`config.mk`:
```
export PLATFORM = asap7
export DESIGN_NAME = cpu_step_ctrl
export DESIGN_NICKNAME = d
export VERILOG_FILES = /design/src/rtl/cpu_step_ctrl.sv
export SDC_FILE = /design/constraint.sdc
export NUM_CORES = 1
export LEC_CHECK = 0
export ABC_AREA = 0
export CORE_MARGIN = 0.75
export CORE_UTILIZATION = 45
export CORNER = TC
export CTS_BUF_LIST = BUFx4_ASAP7_75t_R BUFx8_ASAP7_75t_R
export DETAILED_ROUTE_END_ITERATION = 10
export DONT_BUFFER_PORTS = 1
export PLACE_DENSITY_LB_ADDON = 0.1
export SYNTH_ARGS = -nofsm -noshare
export SYNTH_HDL_FRONTEND = slang
export SYNTH_SLANG_ARGS = --single-unit
```
`constraint.sdc`:
```
# times in ps, capacitances in fF
create_clock -name clk_i -period 460 [get_ports clk_i]
set_input_delay 46 -clock clk_i [delete_from_list [all_inputs] [get_ports clk_i]]
set_output_delay 46 -clock clk_i [all_outputs]
set_load 0.5 [all_outputs]
```
`src/rtl/cpu_step_ctrl.sv`:
```
// Board execution controller: debounced step/run/view buttons drive a one-cycle CPU clock enable.
// Optional executed-step counter on cycle_cnt_o when CPU_STEP_CYCLE_COUNT_EN is defined.
module cpu_step_ctrl #(
  parameter int unsigned DEBOUNCE_CYCLES = 1000000,
  parameter int unsigned RUN_DIV         = 25000000,
  parameter int unsigned VIEW_COUNT      = 8
) (
  input  logic        clk_i,
  input  logic        rst_i,
  input  logic        btn_step_i,
  input  logic        btn_run_i,
  input  logic        btn_view_i,
  input  logic [31:0] pc_i,
  input  logic [31:0] bp_addr_i,
  input  logic        bp_en_i,
  output logic        cpu_ce_o,
  output logic [2:0]  view_sel_o,
  output logic [1:0]  state_o,
  output logic        halted_o,
  output logic [31:0] cycle_cnt_o
);

  localparam int unsigned DbW  = $clog2(DEBOUNCE_CYCLES + 1);
  localparam int unsigned DivW = $clog2(RUN_DIV + 1);
  localparam logic [DbW-1:0]  DbMax   = DbW'(DEBOUNCE_CYCLES - 1);
  localparam logic [DivW-1:0] DivMax  = DivW'(RUN_DIV - 1);
  localparam logic [2:0]      ViewMax = 3'(VIEW_COUNT - 1);

  typedef enum logic [1:0] {
    StIdle = 2'd0,
    StStep = 2'd1,
    StRun  = 2'd2,
    StHalt = 2'd3
  } state_e;

  // Button bit order: 0 = step, 1 = run, 2 = view.
  logic [2:0]          sync1_q, sync2_q;
  logic [2:0]          level_q, level_d;
  logic [2:0]          press_q, press_d;
  logic [2:0][DbW-1:0] db_cnt_q, db_cnt_d;

  state_e          state_q, state_d;
  logic [DivW-1:0] div_q, div_d;
  logic            cpu_ce_q, cpu_ce_d;
  logic            chk_q;
  logic            sup_q, sup_d;
  logic [2:0]      view_q, view_d;
  logic            bp_hit;

  always_comb begin
    level_d  = level_q;
    press_d  = '0;
    db_cnt_d = '0;
    for (int i = 0; i < 3; i++) begin
      if (sync2_q[i] != level_q[i]) begin
        if (db_cnt_q[i] == DbMax) begin
          level_d[i] = sync2_q[i];
          press_d[i] = sync2_q[i];
        end else begin
          db_cnt_d[i] = db_cnt_q[i] + DbW'(1);
        end
      end
    end
  end

  always_comb begin
    state_d = state_q;
    div_d   = div_q;
    sup_d   = sup_q;
    // chk_q marks the cycle after a pulse, when the core PC has advanced.
    bp_hit  = chk_q & bp_en_i & (pc_i == bp_addr_i) & ~sup_q;
    if (chk_q) begin
      sup_d = 1'b0;
    end
    case (state_q)
      StIdle: begin
        if (bp_hit) begin
          state_d = StHalt;
        end else if (press_q[1]) begin
          state_d = StRun;
          div_d   = '0;
        end else if (press_q[0]) begin
          state_d = StStep;
        end
      end
      StStep: state_d = StIdle;
      StRun: begin
        if (bp_hit) begin
          state_d = StHalt;
        end else if (press_q[1]) begin
          state_d = StIdle;
          div_d   = '0;
        end else begin
          div_d = (div_q == DivMax) ? '0 : div_q + DivW'(1);
        end
      end
      StHalt: begin
        if (press_q[1]) begin
          state_d = StRun;
          div_d   = '0;
        end else if (press_q[0]) begin
          state_d = StStep;
        end
      end
      default: state_d = StIdle;
    endcase
    // Let the core leave the breakpoint address on the first pulse after HALT.
    if (state_q == StHalt && state_d != StHalt) begin
      sup_d = 1'b1;
    end
    cpu_ce_d = (state_d == StStep) |
               ((state_q == StRun) && (state_d == StRun) && (div_d == DivMax));
  end

  always_comb begin
    view_d = view_q;
    if (press_q[2]) begin
      view_d = (view_q == ViewMax) ? 3'd0 : view_q + 3'd1;
    end
  end

  always_ff @(posedge clk_i) begin
    if (rst_i) begin
      sync1_q  <= '0;
      sync2_q  <= '0;
      level_q  <= '0;
      press_q  <= '0;
      db_cnt_q <= '0;
      state_q  <= StIdle;
      div_q    <= '0;
      cpu_ce_q <= 1'b0;
      chk_q    <= 1'b0;
      sup_q    <= 1'b0;
      view_q   <= '0;
    end else begin
      sync1_q  <= {btn_view_i, btn_run_i, btn_step_i};
      sync2_q  <= sync1_q;
      level_q  <= level_d;
      press_q  <= press_d;
      db_cnt_q <= db_cnt_d;
      state_q  <= state_d;
      div_q    <= div_d;
      cpu_ce_q <= cpu_ce_d;
      chk_q    <= cpu_ce_q;
      sup_q    <= sup_d;
      view_q   <= view_d;
    end
  end

`ifdef CPU_STEP_CYCLE_COUNT_EN
  logic [31:0] cyc_q;

  always_ff @(posedge clk_i) begin
    if (rst_i) begin
      cyc_q <= '0;
    end else if (cpu_ce_q) begin
      cyc_q <= cyc_q + 32'd1;
    end
  end

  assign cycle_cnt_o = cyc_q;
`else
  assign cycle_cnt_o = '0;
`endif

  assign cpu_ce_o   = cpu_ce_q;
  assign view_sel_o = view_q;
  assign state_o    = state_q;
  assign halted_o   = (state_q == StHalt);

endmodule
```
`asap7_excerpts/config.mk`:
```
# Some lines of asap7/config.mk
# The design's config.mk overrides what is set with ?=.
export DONT_USE_CELLS          = *x1p*_ASAP7* *xp*_ASAP7*
export DONT_USE_CELLS          += SDF* ICG*
export PLACE_DENSITY ?= 0.60
export MIN_ROUTING_LAYER       ?= M2
export MIN_CLK_ROUTING_LAYER   ?= M4
export MAX_ROUTING_LAYER       ?= M7
```
`asap7_excerpts/tech.lef`:
```
# Some lines of asap7/lef/asap7_tech_1x_201209.lef
LAYER M1
  TYPE ROUTING ;
  DIRECTION VERTICAL ;
  PITCH 0.036 ;
  WIDTH 0.018 ;
END M1
LAYER M2
  TYPE ROUTING ;
  DIRECTION HORIZONTAL ;
  WIDTH 0.018 ;
  PITCH 0.045 0.036 ;
END M2
LAYER M3
  TYPE ROUTING ;
  DIRECTION VERTICAL ;
  PITCH 0.036 ;
  WIDTH 0.018 ;
END M3
LAYER M4
  TYPE ROUTING ;
  DIRECTION HORIZONTAL ;
  PITCH 0.048 ;
  WIDTH 0.024 ;
END M4
LAYER M5
  TYPE ROUTING ;
  DIRECTION VERTICAL ;
  PITCH 0.048 ;
  WIDTH 0.024 ;
END M5
LAYER M6
  TYPE ROUTING ;
  DIRECTION HORIZONTAL ;
  PITCH 0.064 ;
  WIDTH 0.032 ;
END M6
LAYER M7
  TYPE ROUTING ;
  DIRECTION VERTICAL ;
  PITCH 0.064 ;
  WIDTH 0.032 ;
  TYPE ROUTING ;
  DIRECTION VERTICAL ;
END M7
# Some lines of asap7/lef/asap7sc7p5t_28_R_1x_220121a.lef
SITE asap7sc7p5t
  CLASS CORE ;
  SIZE 0.054 BY 0.270 ;
END asap7sc7p5t
```
`asap7_excerpts/setRC.tcl`:
```
# Some lines of asap7/setRC.tcl
# Resistance in kohm and capacitance in fF, per um of wire. Final timing uses extracted values instead.
set_layer_rc -layer M2 -resistance 4.62311E-02 -capacitance 1.84542E-01
set_layer_rc -layer M3 -resistance 3.63251E-02 -capacitance 1.53955E-01
set_layer_rc -layer M4 -resistance 2.03083E-02 -capacitance 1.89434E-01
set_layer_rc -layer M5 -resistance 1.93005E-02 -capacitance 1.71593E-01
set_layer_rc -layer M6 -resistance 1.18619E-02 -capacitance 1.76146E-01
set_layer_rc -layer M7 -resistance 1.25311E-02 -capacitance 1.47030E-01
set_wire_rc -signal -resistance 3.23151E-02 -capacitance 1.73323E-01
set_wire_rc -clock -resistance 5.13971E-02 -capacitance 1.44549E-01
```
`asap7_excerpts/cells.lib`:
```
/* An excerpt, not the whole library; the values are those that the flow read. Cells: for some kinds
   of gate, the type with the most instances after synthesis (run 1). Some cells of the worst setup
   path after synthesis (run 1) are included. Some of that path's arcs have their delay table, in
   full. Units and nominal conditions, the same in each file, are given once. Everything else is
   left out. */
/* asap7/lib/NLDM/asap7sc7p5t_INVBUF_RVT_TT_nldm_220122.lib.gz */
library (asap7sc7p5t_INVBUF_RVT_TT_nldm_211120) {
  delay_model : table_lookup;
  capacitive_load_unit (1,ff);
  leakage_power_unit : "1pW";
  time_unit : "1ps";
  voltage_unit : "1V";
  nom_temperature : 25;
  nom_voltage : 0.7;
  operating_conditions (PVT_0P7V_25C) {
    process : 1;
    temperature : 25;
    voltage : 0.7;
  }
  cell (INVx1_ASAP7_75t_R) {
    area : 0.04374;
    leakage_power () {
      value : 51.1588;
    }
    pin (Y) {
      direction : output;
      function : "!A";
    }
    pin (A) {
      direction : input;
      capacitance : 0.619928;
    }
  }
}
/* asap7/lib/NLDM/asap7sc7p5t_SEQ_RVT_TT_nldm_220123.lib */
library (asap7sc7p5t_SEQ_RVT_TT_nldm_220123) {
  lu_table_template (delay_template_7x7) {
    variable_1 : input_net_transition;
    variable_2 : total_output_net_capacitance;
  }
  cell (DFFHQNx1_ASAP7_75t_R) {
    area : 0.2916;
    leakage_power () {
      value : 229.737;
    }
    pin (QN) {
      direction : output;
      function : "IQN";
      timing () {
        related_pin : "CLK";
        timing_sense : non_unate;
        timing_type : rising_edge;
        cell_fall (delay_template_7x7) {
          index_1 ("5, 10, 20, 40, 80, 160, 320");
          index_2 ("0.72, 1.44, 2.88, 5.76, 11.52, 23.04, 46.08");
          values ( \
            "45.3965, 50.6291, 58.9449, 71.3712, 92.0028, 130.155, 205.035", \
            "47.1353, 52.3665, 60.6831, 73.1098, 93.7363, 131.906, 206.78", \
            "50.4067, 55.6394, 63.9543, 76.3841, 97.0178, 135.181, 210.049", \
            "56.0443, 61.2689, 69.5821, 82.014, 102.663, 140.816, 215.688", \
            "63.7522, 69.0054, 77.3232, 89.7627, 110.403, 148.556, 223.446", \
            "74.2208, 79.4393, 87.7537, 100.194, 120.85, 159.017, 233.905", \
            "88.24, 93.4425, 101.744, 114.199, 134.848, 173.039, 247.907" \
          );
        }
      }
    }
    pin (CLK) {
      direction : input;
      capacitance : 0.474736;
    }
    pin (D) {
      direction : input;
      capacitance : 0.558822;
    }
    ff (IQN,IQNN) {
      clocked_on : "CLK";
      next_state : "!D";
    }
  }
}
/* asap7/lib/NLDM/asap7sc7p5t_SIMPLE_RVT_TT_nldm_211120.lib.gz */
library (asap7sc7p5t_SIMPLE_RVT_TT_nldm_211120) {
  lu_table_template (delay_template_7x7_x1) {
    variable_1 : input_net_transition;
    variable_2 : total_output_net_capacitance;
  }
  cell (AND3x1_ASAP7_75t_R) {
    area : 0.08748;
    leakage_power () {
      value : 100.76;
    }
    pin (Y) {
      direction : output;
      function : "(A * B * C)";
    }
    pin (A) {
      direction : input;
      capacitance : 0.589755;
    }
    pin (B) {
      direction : input;
      capacitance : 0.553015;
    }
    pin (C) {
      direction : input;
      capacitance : 0.55229;
    }
  }
  cell (NAND2x1_ASAP7_75t_R) {
    area : 0.08748;
    leakage_power () {
      value : 91.2355;
    }
    pin (Y) {
      direction : output;
      function : "(!A) + (!B)";
      timing () {
        related_pin : "B";
        timing_sense : negative_unate;
        timing_type : combinational;
        cell_rise (delay_template_7x7_x1) {
          index_1 ("5, 10, 20, 40, 80, 160, 320");
          index_2 ("0.72, 1.44, 2.88, 5.76, 11.52, 23.04, 46.08");
          values ( \
            "8.419, 11.4826, 17.3441, 28.825, 51.5979, 97.0323, 187.847", \
            "10.162, 13.1686, 19.0423, 30.5922, 53.3917, 98.8044, 189.635", \
            "13.3084, 16.7799, 22.6515, 34.1504, 57.0868, 102.469, 193.251", \
            "17.7759, 22.5123, 29.8862, 41.8162, 64.6018, 110.272, 200.694", \
            "24.1527, 30.6965, 40.686, 55.8825, 79.3889, 124.63, 215.237", \
            "33.4962, 42.2914, 56.0224, 77.1194, 108.249, 155.287, 246.146", \
            "47.5216, 58.9688, 78.0247, 106.629, 149.89, 212.137, 307.112" \
          );
        }
      }
    }
    pin (A) {
      direction : input;
      capacitance : 0.990183;
    }
    pin (B) {
      direction : input;
      capacitance : 0.990331;
    }
  }
  cell (OR4x1_ASAP7_75t_R) {
    area : 0.10206;
    pin (Y) {
      direction : output;
      function : "(A) + (B) + (C) + (D)";
      timing () {
        related_pin : "D";
        timing_sense : positive_unate;
        timing_type : combinational;
        cell_fall (delay_template_7x7_x1) {
          index_1 ("5, 10, 20, 40, 80, 160, 320");
          index_2 ("0.72, 1.44, 2.88, 5.76, 11.52, 23.04, 46.08");
          values ( \
            "36.674, 40.7448, 47.3437, 58.3922, 78.1093, 115.792, 190.54", \
            "37.6846, 41.7428, 48.3407, 59.393, 79.099, 116.809, 191.546", \
            "39.549, 43.6281, 50.2253, 61.2706, 80.98, 118.685, 193.412", \
            "42.9612, 47.0284, 53.5922, 64.6341, 84.3385, 122.039, 196.768", \
            "47.8582, 52.0525, 58.8766, 70.0989, 89.9795, 127.712, 202.461", \
            "54.7942, 59.236, 66.3184, 77.8726, 98.0583, 136.125, 210.858", \
            "65.7483, 70.5089, 78.165, 90.1969, 110.737, 148.931, 224.166" \
          );
        }
      }
    }
    pin (A) {
      direction : input;
      capacitance : 0.596175;
    }
    pin (B) {
      direction : input;
      capacitance : 0.551855;
    }
    pin (C) {
      direction : input;
      capacitance : 0.547777;
    }
    pin (D) {
      direction : input;
      capacitance : 0.567232;
    }
  }
}
```
# Word-level counts from Yosys, hierarchy flattened
# Index checks and enable logic that the tools add are counted.
[totals]
reg_bits = 105
input_bits = 70
[op_classes]
addsub = 5
n_eq_ne = 16
muxes = 15
n_bitwise = 11
reduce_logical = 14
[ops]
columns = ["op", "count"]
rows = [
  ["25-bit two-way mux", 5],
  ["25-bit case mux with 3 select lines", 1],
  ["20-bit by 1-bit adder with 20-bit output (second input constant)", 3],
  ["20-bit equality test (second input constant)", 3],
  ["25-bit equality test (second input constant)", 2],
  ["32-bit equality test", 1],
  ["25-bit by 1-bit adder with 25-bit output (second input constant)", 1],
  ["3-bit OR reduction", 6],
  ["2-bit two-way mux", 5],
  ["2-bit case mux with 4 select lines", 1],
  ["1-bit inverter", 7],
  ["2-bit equality test (second input constant)", 3],
  ["2-bit AND reduction", 3],
  ["2-bit by 1-bit equality test with 1-bit output (second input constant)", 2],
  ["3-bit by 1-bit adder with 3-bit output (second input constant)", 1],
  ["1-bit AND", 3],
  ["3-bit equality test (second input constant)", 1],
  ["1-bit logical AND", 3],
  ["3-bit two-way mux", 1],
  ["1-bit inequality test", 3],
  ["2-bit zero test", 1],
  ["1-bit two-way mux", 2],
  ["2-bit inequality test (second input constant)", 1],
  ["2-bit nonzero test", 1],
  ["1-bit bitwise OR", 1],
]

# Longest topological paths before layout
# Gate-level depths: netlist (run 1).
[depth]
depth_word = 9
depth_mapped = 11

# Least setup slack after synthesis (run 1)
# Ideal clock, no wire load.
[synth_path]
path_type = "flip-flop to flip-flop"
start = "register db_cnt_q[0] in the netlist's numbering"
end = "register db_cnt_q[18] in the netlist's numbering"
arrival_ps = 408.0
required_time_ps = 439.7
setup_slack_ps = 31.7
path_stages_with_launch = 10
path_buffers = 0
period_less_slack_ps = 428.3
path_cell_list = "DFFHQNx1 -> OR5x1 -> OR3x1 -> OR4x1 -> OR4x1 -> OR3x1 -> OR3x1 -> OR2x2 -> NAND2x1 -> AND3x1"
[synth_via]
elab_chain_len = 2
[synth_rtl]
columns = ["element", "line_no", "rtl"]
rows = [
  ["start: declaration", "40", "logic [2:0][DbW-1:0] db_cnt_q, db_cnt_d;"],
  ["start signal: assignment", "140", "db_cnt_q <= db_cnt_d;"],
  ["branches (longest 2 deep; another with 20-bit by 1-bit adder with 20-bit output)", "-", ""],
]
# Several ways; the timed one is not identified.
# A chain may end at the register's enable or synchronous reset.

# Worst setup path in the final report (run 1)
[layout_path]
start = "register db_cnt_q[21] in the netlist's numbering"
end = "register db_cnt_q[38] in the netlist's numbering"
# The elaborated chain is that of the path after synthesis.

# Cells and area after synthesis (run 1), for the excerpt's cell types
[synth_cell_usage]
columns = ["lib_cell", "count", "area_um2"]
rows = [
  ["DFFHQNx1", 105, 30.618],
  ["AND3x1", 65, 5.686],
  ["NAND2x1", 60, 5.249],
  ["INVx1", 57, 2.493],
  ["OR4x1", 35, 3.572],
  ["types not in the excerpt (28)", 406, 44.659],
  ["total", 728, 92.277],
]

# Slew, load and delay along the worst setup path after synthesis (run 1)
# Ideal clock, no wire load.
[synth_path_start]
path_type = "flip-flop to flip-flop"
launch_clk_at_ps = 0.0
[synth_path_arcs]
columns = ["lib_cell", "arc", "edges", "input_transition_ps", "load_fF", "arc_delay_ps"]
rows = [
  ["DFFHQNx1", "CLK to QN", "rise to fall", 0.0, 3.59, 60.3],
  ["OR5x1", "A to Y", "fall to fall", 39.5, 2.50, 54.6],
  ["OR3x1", "C to Y", "fall to fall", 29.0, 3.17, 43.4],
  ["OR4x1", "D to Y", "fall to fall", 28.2, 3.58, 54.3],
  ["OR4x1", "D to Y", "fall to fall", 33.3, 2.60, 51.2],
  ["OR3x1", "C to Y", "fall to fall", 27.1, 3.16, 43.0],
  ["OR3x1", "C to Y", "fall to fall", 28.1, 2.05, 38.8],
  ["OR2x2", "B to Y", "fall to fall", 21.2, 1.53, 27.9],
  ["NAND2x1", "B to Y", "fall to rise", 11.8, 0.55, 10.0],
  ["AND3x1", "C to Y", "rise to rise", 15.9, 0.56, 24.5],
]
[synth_path_end]
arrival_ps = 408.0
required_time_ps = 439.7
setup_slack_ps = 31.7

==> results of run 1 <==
[worst max-delay path: stages (launching register included)]
cell and delay (ps):
DFFHQNx1 70, OR5x1 59, OR3x1 45, OR4x1 46, OR4x1 50, OR3x1 45
OR3x1 41, OR2x2 29, NAND2x1 11, AND3x1 26
[logic make-up (layout without fill, tap and decap cells)]
family	Yosys count	count (layout)	synth area share (%)
simple gates	356	356	36.1
buf+inv	111	100	6.97
flops	105	105	33.2
compound gates	90	90	12.4
xor+xnor	65	65	11.3
other cells	1	32	0.0474
[power by group through the flow]
stage | logic [uW] | registers (uW) | clock network (uW)
2_1_floorplan | 37.3 | 282 | 0
5_1_grt | 38.7 | 270 | 167
6_report | 36.8 | 270 | 155
3_5_place_dp | 34.2 | 282 | 0
4_1_cts | 36.5 | 270 | 160
3_3_place_gp | 33.8 | 282 | 0
[state kept, by name, indices dropped and copies added (netlist names)]
signal	count
cpu_ce_o	1
sync1_q	3
level_q	3
state_o	2
db_cnt_q	60
div_q	25
view_sel_o	3
sync2_q	3
press_q	3
chk_q	1
sup_q	1
[through the flow]
| stage | hold WS, ps | total power, uW |
|---|---|---|
| floorplan | 41.8 | 319 |
| global placement | 45.6 | 316 |
| detailed placement | 46.3 | 316 |
| CTS | 2.09 | 466 |
| global route | 1.34 | 476 |
| finish | 7.27 | 461 |
[metal layers]
metal	share of wire, %	vias up
M1	-	2530
M2	40	3344
M3	47	337
M4	7.0	121
M5	6.5	0
M6	0	0
M7	0	-
[synthesized netlist by cell type (22+ instances only)]
library cell	number
XOR2x2	38
DFFHQNx1	105
BUFx2	54
NAND2x1	60
OR3x1	56
AND2x2	42
XNOR2x2	27
OR4x1	35
AND3x1	65
NOR2x1	22
INVx1	57
[how the worst max path moves through the flow]
| stage | end | cells past startpoint |
|---|---|---|
| after floorplan | db_cnt_q[18]$_SDFF_PP0_ | 9 |
| after global placement | db_cnt_q[58]$_SDFF_PP0_ | 9 |
| after detailed placement | db_cnt_q[18]$_SDFF_PP0_ | 9 |
| after CTS | db_cnt_q[38]$_SDFF_PP0_ | 9 |
| after global routing | db_cnt_q[38]$_SDFF_PP0_ | 9 |
| final | db_cnt_q[38]$_SDFF_PP0_ | 9 |
[layout make-up]
type | count | share of cell area [%]
multi-input cells | 511 | 56.7
flip-flops and latches | 105 | 31.5
well taps | 104 | 3.12
inverters | 57 | 2.56
repair buffers | 27 | 2.31
clock inverters | 7 | 1.45
tie cells | 32 | 1.44
clock buffers | 9 | 0.944
==> run metrics, run 1 <==
status=completed; nets=around 800; mean post-synth cell area=0.127 um^2; slew margin rel.=58.4%; Starting Density=between 40% and 50%; max-cap check violation count=0; combinational cell fraction of total power=8.0%; Hold Crit Endpoint=sync1_q[2]$_SDFF_PP0_; GR M4 Demand/Resource=~2.2%; Worst-Skew Late Latency=70 ps; total gr overflow=0; cell taking the most area after synthesis=DFFHQNx1; fmax=2300 MHz; final setup TNS=0 ps; DRC viols=0; Area Overhead vs Synth=5.45%; Sequential cell area=30.6 um^2; Hold-fix buffers, CTS=7; largest net degree at the start of global routing=21; RSZ-0062 raised after global routing=no; overall fraction of global-route tracks in use=8.76%; num ports=about 110; # setup viols final=0; Pleak=0.0852 uW; Sequential Power Share=58.4%; Multi-input gate area=55.2 um^2; yosys warns=1; HP Start=btn_view_i; Hold Crit Depth=3; Max Slew Vio Count=0; ys flop type=DFFHQNx1; crit path from=db_cnt_q[21]$_SDFF_PP0_; Die Y-Extent=15.8 um; wl on M2=a little over 700 um; GR M2 Demand/Resource=between 10% and 20%; Critical Path AT=491 ps; H-tree depth=3; share of cells above drive strength 1=26.5%; commonest non-fill, non-tap cell in the layout=DFFHQNx1; Detailed Route Iter0 Violations=170; CP max FO=5; ANT nets after route=0; vias post-DR=6332; clock power share=about a third; Root Buffer=BUFx4; final hold vios=0; switching power=123 uW; internal power=339 uW; Via density=approximately 7.4; r2r worst-path depth=9; Longest Clk Path Bufs=2; Synth area leaders=DFFHQNx1 33%, XOR2x2 6.6%, AND3x1 6.2%; Final GP Congestion=0.564; clk sinks=105; slack of the critical path=25.2 ps; first-pass GRT wire length=2.86 mm; R2R Path Start=db_cnt_q[21]$_SDFF_PP0_; post_cts resized=0; GRT Max-Usage Layer=M2; min-delay worst type=primary input to register; Routed WL=about 1.8 mm; WL M4=125 um; CP Capture Type=register; ant diodes=0; Pwr per Cell Area=4740 mW/mm^2; cts bufs inserted=9; Yosys reg bits=105; area of the core=201 um^2; r2r setup slk=~25 ps; post-CTS setup buffers=0; die area=250 um^2; register area share after synthesis=33.2%; Finished Core Util=between 40 and 50%; # placed instances=828; cell area after synthesis=92.3 um^2; DP Area=94.4 um^2; commonest non-fill, non-tap cells in the layout=105 x DFFHQNx1, 65 x AND3x1, 60 x NAND2x1; CTS tree=done; design area=97.3 um^2; WP data required=516 ps; Min Clock Period, post-route=435 ps; Die X=roughly 16 um; FILL cells=1011; via count of the first global-routing pass=6177; M3 usage=17.6%; wire length on M3=~840 um; terminus of the critical flop-to-flop path=db_cnt_q[38]$_SDFF_PP0_; peak supply drop=0.00176 V; Finished Layout Cells=852; worst slack at placement=approximately 28 ps; sw frac=roughly a quarter; final setup skew=5.87 ps; Post-Syn Instances=728; Final HPWL DP=1.36 mm; WL per Instance=2.10 um; Synth top area share=33.2%; crit share post-route=between 90% and 100%; router iterations before antenna repair=4; async set-or-reset flop fraction in the synthesized netlist=0%; port bufs=0; Clock transition at path regs=33 ps; Yosys cell types=33; Least-Margin Pin Slew=133 ps; Startpoint Class=register; Core Rows=between 50 and 60; kind of critical path=register to register
Note: power is estimated with default switching activity, not from simulation.
==> run 2: changes to the inputs <==
--- a/config.mk
+++ b/config.mk
@@ -7,7 +7,7 @@
 export LEC_CHECK = 0
 export ABC_AREA = 0
 export CORE_MARGIN = 0.75
-export CORE_UTILIZATION = 45
+export CORE_UTILIZATION = 60
 export CORNER = TC
 export CTS_BUF_LIST = BUFx4_ASAP7_75t_R BUFx8_ASAP7_75t_R
 export DETAILED_ROUTE_END_ITERATION = 10
==> run metrics, run 2 (same netlist as run 1, synthesis figures left out) <==
Die X=13.9 um (-12%); die area=193 um^2 (-23%); Core Rows=45 (-13%); Min Clock Period, post-route=432 ps (-2.49 ps); final setup skew=6.46 ps (+0.599 ps); Longest Clk Path Bufs=2 (unchanged); CTS tree=done; r2r worst-path depth=9 (unchanged); wire length on M3=811 um (-3.3%); Die Y-Extent=13.9 um (-12%); DRC viols=0 (unchanged); Worst-Skew Late Latency=70 ps (about the same); post-route total power=457 uW (-0.93%); Top cell by count, worst path=OR3x1; slew margin rel.=28.9% (-30 points); slowest cell on the critical path=DFFHQNx1; FILL cells=824 (-18%); HP Start=btn_run_i; Final GP Congestion=0.575 (+2.0%); Pwr per Cell Area=4730 mW/mm^2 (-0.20%); area of the core=150 um^2 (-25%); Root Buffer=BUFx4; slack of the critical path=27.7 ps (+2.49 ps); terminus of the critical flop-to-flop path=db_cnt_q[18]$_SDFF_PP0_; router iterations before antenna repair=4 (unchanged); Least-Margin Pin Slew=228 ps (+94.6 ps); wl on M2=637 um (-10%); worst slack at placement=27.7 ps (-0.586 ps); kind of critical path=register to register; share of cells above drive strength 1=26.3% (-0.20 points); CP Buf/Inv Count=0 (unchanged); WL M4=168 um (+34%); total gr overflow=0 (unchanged); final hold vios=0 (unchanged); num ports=109 (unchanged); CP max FO=5 (unchanged); port bufs=0 (unchanged); cts bufs inserted=9 (unchanged); Routed WL=1.71 mm (-4.6%); max-cap check violation count=0 (unchanged); Detailed Route Iter0 Violations=167 (-1.8%); CP max stage delay=72 ps (+2 ps); Clock transition at path regs=31 ps (-2 ps); CP Capture Type=register; Starting Density=61.4% (+15 points); r2r setup slk=28 ps (+2 ps); max reg flops=60 (unchanged); Top Registers=db_cnt_q x60, div_q x25; RSZ-0062 raised after global routing=no; CP top delay family=simple AND/OR/NAND/NOR gates; # setup viols final=0 (unchanged); Max Slew Vio Count=0 (unchanged); vias post-DR=6305 (-0.43%); clk sinks=105 (unchanged); Pleak=0.0851 uW (-0.15%); R2R Path Start=db_cnt_q[0]$_SDFF_PP0_; post-CTS setup buffers=0 (unchanged); first-pass GRT wire length=2.73 mm (-4.5%); Area Overhead vs Synth=4.68%; commonest non-fill, non-tap cell in the layout=DFFHQNx1; status=completed; Reg with most FFs=db_cnt_q; WL per Instance=2.04 um (-2.8%); commonest non-fill, non-tap cells in the layout=105 x DFFHQNx1, 65 x AND3x1, 60 x NAND2x1; WP data required=518 ps (+2 ps); Hold Crit Depth=3 (unchanged); crit share post-route=94.0% (-0.54 points); ANT nets after route=0 (unchanged); largest net degree at the start of global routing=32 (+52%); overall fraction of global-route tracks in use=10.9% (+2.1 points); Startpoint Class=register; Hold Crit Endpoint=sync1_q[1]$_SDFF_PP0_; peak supply drop=0.00202 V (+15%); Via density=7.54 (+1.5%); Critical Path AT=490 ps (about the same); crit-path cells=OR5x1 > OR3x1 > OR4x1 > OR4x1 > OR3x1 > OR3x1 > OR2x2 > NAND2x1 > AND3x1; fmax=2310 MHz (+0.58%); nets=811 (-0.25%); ant diodes=0 (unchanged); H-tree depth=3 (unchanged); min-delay worst type=primary input to register; Final HPWL DP=1.29 mm (-5.0%); final setup TNS=0 ps (unchanged); via count of the first global-routing pass=6128 (-0.79%)
## run 2: cell count changes in the layout (fill, tap and decap cells not counted), sizes merged
cell and delta:
BUF +1, INV -2, CKINVDC -1
## run 2: layout make-up
type                    count  area [um^2]  share of cell area, %
multi-input cells         511         55.2                   57.1
flip-flops and latches    105         30.6                   31.7
well taps                  90         2.62                   2.72
inverters                  57         2.49                   2.58
repair buffers             25         2.14                   2.22
tie cells                  32         1.40                   1.45
clock buffers              12         1.30                   1.34
clock inverters             4        0.831                  0.860
## run 2: power breakdown
part	switching [uW]	internal, uW	total [uW]	leakage (uW)
Clock	94.8	56.1	151	0.00207
Sequential	0.720	269	270	0.0230
Combinational	14.8	21.5	36.4	0.0600
Total	110	347	457	0.0851
## run 2: stage by stage
| stage | util (%) | cells | hold WS, ps | instance area, um^2 |
|---|---|---|---|---|
| 6_report | 64.3 | 836 | 7.98 | 96.6 |
| 3_5_place_dp | 62.5 | 813 | 46.6 | 94.0 |
| 5_1_grt | 64.3 | 836 | 2.43 | 96.6 |
| 3_3_place_gp | 62.5 | 813 | 45.6 | 94.0 |
| 4_1_cts | 64.3 | 836 | 6.05 | 96.6 |
| 2_1_floorplan | - | 759 | 41.8 | 93.6 |
## run 2: metal layers
metal  track usage, %  vias to the layer above  share of wire, %
M1                  -                     2526                 -
M2               23.6                     3288                37
M3               21.9                      396                47
M4               3.50                       95               9.8
M5               3.92                        0               5.3
M6                  0                        0                 0
M7                  0                        -                 0
## run 2: worst max-delay path by stage
stage | from | to | cells after the start
2_1_floorplan | db_cnt_q[0]$_SDFF_PP0_ | db_cnt_q[18]$_SDFF_PP0_ | 9
3_3_place_gp | db_cnt_q[0]$_SDFF_PP0_ | db_cnt_q[18]$_SDFF_PP0_ | 9
3_5_place_dp | db_cnt_q[0]$_SDFF_PP0_ | db_cnt_q[18]$_SDFF_PP0_ | 9
4_1_cts | db_cnt_q[0]$_SDFF_PP0_ | db_cnt_q[18]$_SDFF_PP0_ | 9
5_1_grt | db_cnt_q[0]$_SDFF_PP0_ | db_cnt_q[18]$_SDFF_PP0_ | 9
6_report | db_cnt_q[0]$_SDFF_PP0_ | db_cnt_q[18]$_SDFF_PP0_ | 9
## run 2: what timing repair did
action	CTS	global route
hold buffers	7	0
setup endpoints to repair	0	0
endpoints found under the hold margin	20	0
resized for setup	0	0
## run 2: worst register-to-register path: cells and delay by family (launching register included)
family	cells	stage delay, ps
flip-flops	1	72
AND/OR/NAND/NOR	9	350
==> run 3: changes to the inputs <==
--- a/config.mk
+++ b/config.mk
@@ -7,7 +7,7 @@
 export LEC_CHECK = 0
 export ABC_AREA = 0
 export CORE_MARGIN = 0.75
-export CORE_UTILIZATION = 60
+export CORE_UTILIZATION = 65
 export CORNER = TC
 export CTS_BUF_LIST = BUFx4_ASAP7_75t_R BUFx8_ASAP7_75t_R
 export DETAILED_ROUTE_END_ITERATION = 10
==> run metrics, run 3 (same netlist as run 1, synthesis figures left out) <==
status=completed; Root Buffer=BUFx4; Routed WL=1.68 mm (-1.9%); internal power=339 uW (-2.1%); Sequential Power Share=60.3% (+1.3 points); Final HPWL DP=1.27 mm (-1.3%); # setup viols final=0 (unchanged); Top Registers=db_cnt_q x60, div_q x25; Least-Margin Pin Slew=224 ps (-3.20 ps); Detailed Route Iter0 Violations=110 (-34%); overall fraction of global-route tracks in use=11.3% (+0.43 points); kind of critical path=register to register; router iterations before antenna repair=4 (unchanged); slowest cell on the critical path=DFFHQNx1; port bufs=0 (unchanged); crit share post-route=93.9% (about the same); Reg with most FFs=db_cnt_q; Longest Clk Path Bufs=2 (unchanged); ant diodes=0 (unchanged); Starting Density=66.9% (+5.5 points); Finished Core Util=69.3% (+5.0 points); die area=180 um^2 (-6.9%); Core Rows=43 (-4.4%); num ports=109 (unchanged); max-cap check violation count=0 (unchanged); area of the core=138 um^2 (-8.2%); vias post-DR=6287 (-0.29%); CP top delay family=simple AND/OR/NAND/NOR gates; M3 usage=22.5% (+0.60 points); Min Clock Period, post-route=432 ps (-0.161 ps); commonest non-fill, non-tap cell in the layout=DFFHQNx1; peak supply drop=0.00198 V (-2.0%); Area Overhead vs Synth=3.54%; ANT nets after route=0 (unchanged); min-delay worst type=primary input to register; Max Slew Vio Count=0 (unchanged); first-pass GRT wire length=2.67 mm (-2.2%); post-CTS setup buffers=0 (unchanged); Clock transition at path regs=30 ps (about the same); WL per Instance=2.02 um (-0.98%); CTS tree=done; fmax=2310 MHz (about the same); GR M4 Demand/Resource=3.65% (+0.15 points); cts bufs inserted=9 (unchanged); H-tree depth=3 (unchanged); Top cell by count, worst path=OR3x1; crit-path cells=OR5x1 > OR3x1 > OR4x1 > OR4x1 > OR3x1 > OR3x1 > OR2x2 > NAND2x1 > AND3x1; FILL cells=731 (-11%); clk sinks=105 (unchanged); CP Buf/Inv Count=0 (unchanged); Die X=13.4 um (-3.5%); max reg flops=60 (unchanged); Via density=7.59 (+0.68%); worst slack at placement=27.2 ps (-0.425 ps); share of cells above drive strength 1=25.9% (-0.40 points); commonest non-fill, non-tap cells in the layout=105 x DFFHQNx1, 65 x AND3x1, 60 x NAND2x1; CP max stage delay=72 ps (about the same); slew margin rel.=29.9% (+1.0 points); final setup TNS=0 ps (unchanged); largest net degree at the start of global routing=32 (unchanged); via count of the first global-routing pass=5995 (-2.2%); GR M2 Demand/Resource=25.3% (+1.7 points); Pleak=0.0839 uW (-1.4%); sw frac=24.1% (-0.026 points); final hold vios=0 (unchanged); WP data required=516 ps (about the same); Critical Path AT=488 ps (-2 ps); slack of the critical path=27.9 ps (+0.161 ps); Pwr per Cell Area=4680 mW/mm^2 (-1.0%); CP Capture Type=register; GRT Max-Usage Layer=M2; final setup skew=5.69 ps (-0.769 ps); Final GP Congestion=0.581 (+1.1%); clock power share=31.6% (-1.4 points); nets=807 (-0.49%); Die Y-Extent=13.4 um (-3.5%); CP max FO=5 (unchanged); RSZ-0062 raised after global routing=no; combinational cell fraction of total power=8.1% (about the same); Worst-Skew Late Latency=68 ps (-2 ps); total gr overflow=0 (unchanged); switching power=108 uW (-2.2%); DRC viols=0 (unchanged); Startpoint Class=register
[run 3: cell types whose count changed in the layout (fill, tap and decap cells not counted)]
cell / delta
INVx5: -1
BUFx6f: -1
CKINVDCx5p33: -2
INVx3: +1
BUFx3: -3
INVx2: +1
INVx4: +2
BUFx4: -2
INVx6: +1
[run 3: power groups by stage]
| stage | Combinational (uW) | Sequential (uW) | Clock (uW) |
|---|---|---|---|
| global placement | 33.2 | 282 | 0 |
| finish | 36.1 | 270 | 141 |
| CTS | 35.8 | 270 | 144 |
| floorplan | 37.3 | 282 | 0 |
| global route | 37.8 | 270 | 152 |
| detailed placement | 33.7 | 282 | 0 |
[run 3: worst paths after layout]
path,startpoint,to,slack (ps),cells after the start
max reg2reg,db_cnt_q[0]$_SDFF_PP0_,db_cnt_q[18]$_SDFF_PP0_,28,9
max,db_cnt_q[0]$_SDFF_PP0_,db_cnt_q[18]$_SDFF_PP0_,28,9
min reg2reg,sync1_q[2]$_SDFF_PP0_,sync2_q[2]$_SDFF_PP0_,49,1
min,btn_view_i,sync1_q[2]$_SDFF_PP0_,10,3
[run 3: through the flow]
step / std cells / total power (uW) / instance area [um^2] / hold slack [ps]
3_5_place_dp: 805 / 316 / 93.4 / 44.8
5_1_grt: 828 / 459 / 95.5 / 4.72
3_3_place_gp: 805 / 315 / 93.4 / 44.2
4_1_cts: 828 / 450 / 95.5 / 7.96
6_report: 828 / 447 / 95.5 / 10.4
2_1_floorplan: 759 / 319 / 93.6 / 41.8
[run 3: layout make-up]
class	count	area, um^2	area share [%]
clock inverters	6	0.510	0.534
tie cells	32	1.40	1.46
clock buffers	10	1.09	1.14
well taps	86	2.51	2.62
repair buffers	21	1.74	1.82
multi-input cells	511	55.2	57.8
flip-flops and latches	105	30.6	32.0
inverters	57	2.49	2.61
[run 3: per-layer routing]
metal	up-vias	routed length, um
M5	0	93
M3	376	802
M2	3300	605
M7	-	0
M6	0	0
M1	2518	-
M4	93	174
[run 3: what timing repair did]
| action | 4_1_cts | 5_1_grt |
|---|---|---|
| gates resized for setup | 0 | 0 |
| endpoints found under the hold margin | 20 | 0 |
| setup endpoints to repair | 0 | 0 |
| hold buffers | 7 | 0 |
[run 3: worst reg2reg max path: stages, from the launching register on]
cell	delay [ps]
DFFHQNx1	72
OR5x1	58
OR3x1	46
OR4x1	46
OR4x1	50
OR3x1	45
OR3x1	41
OR2x2	29
NAND2x1	11
AND3x1	25
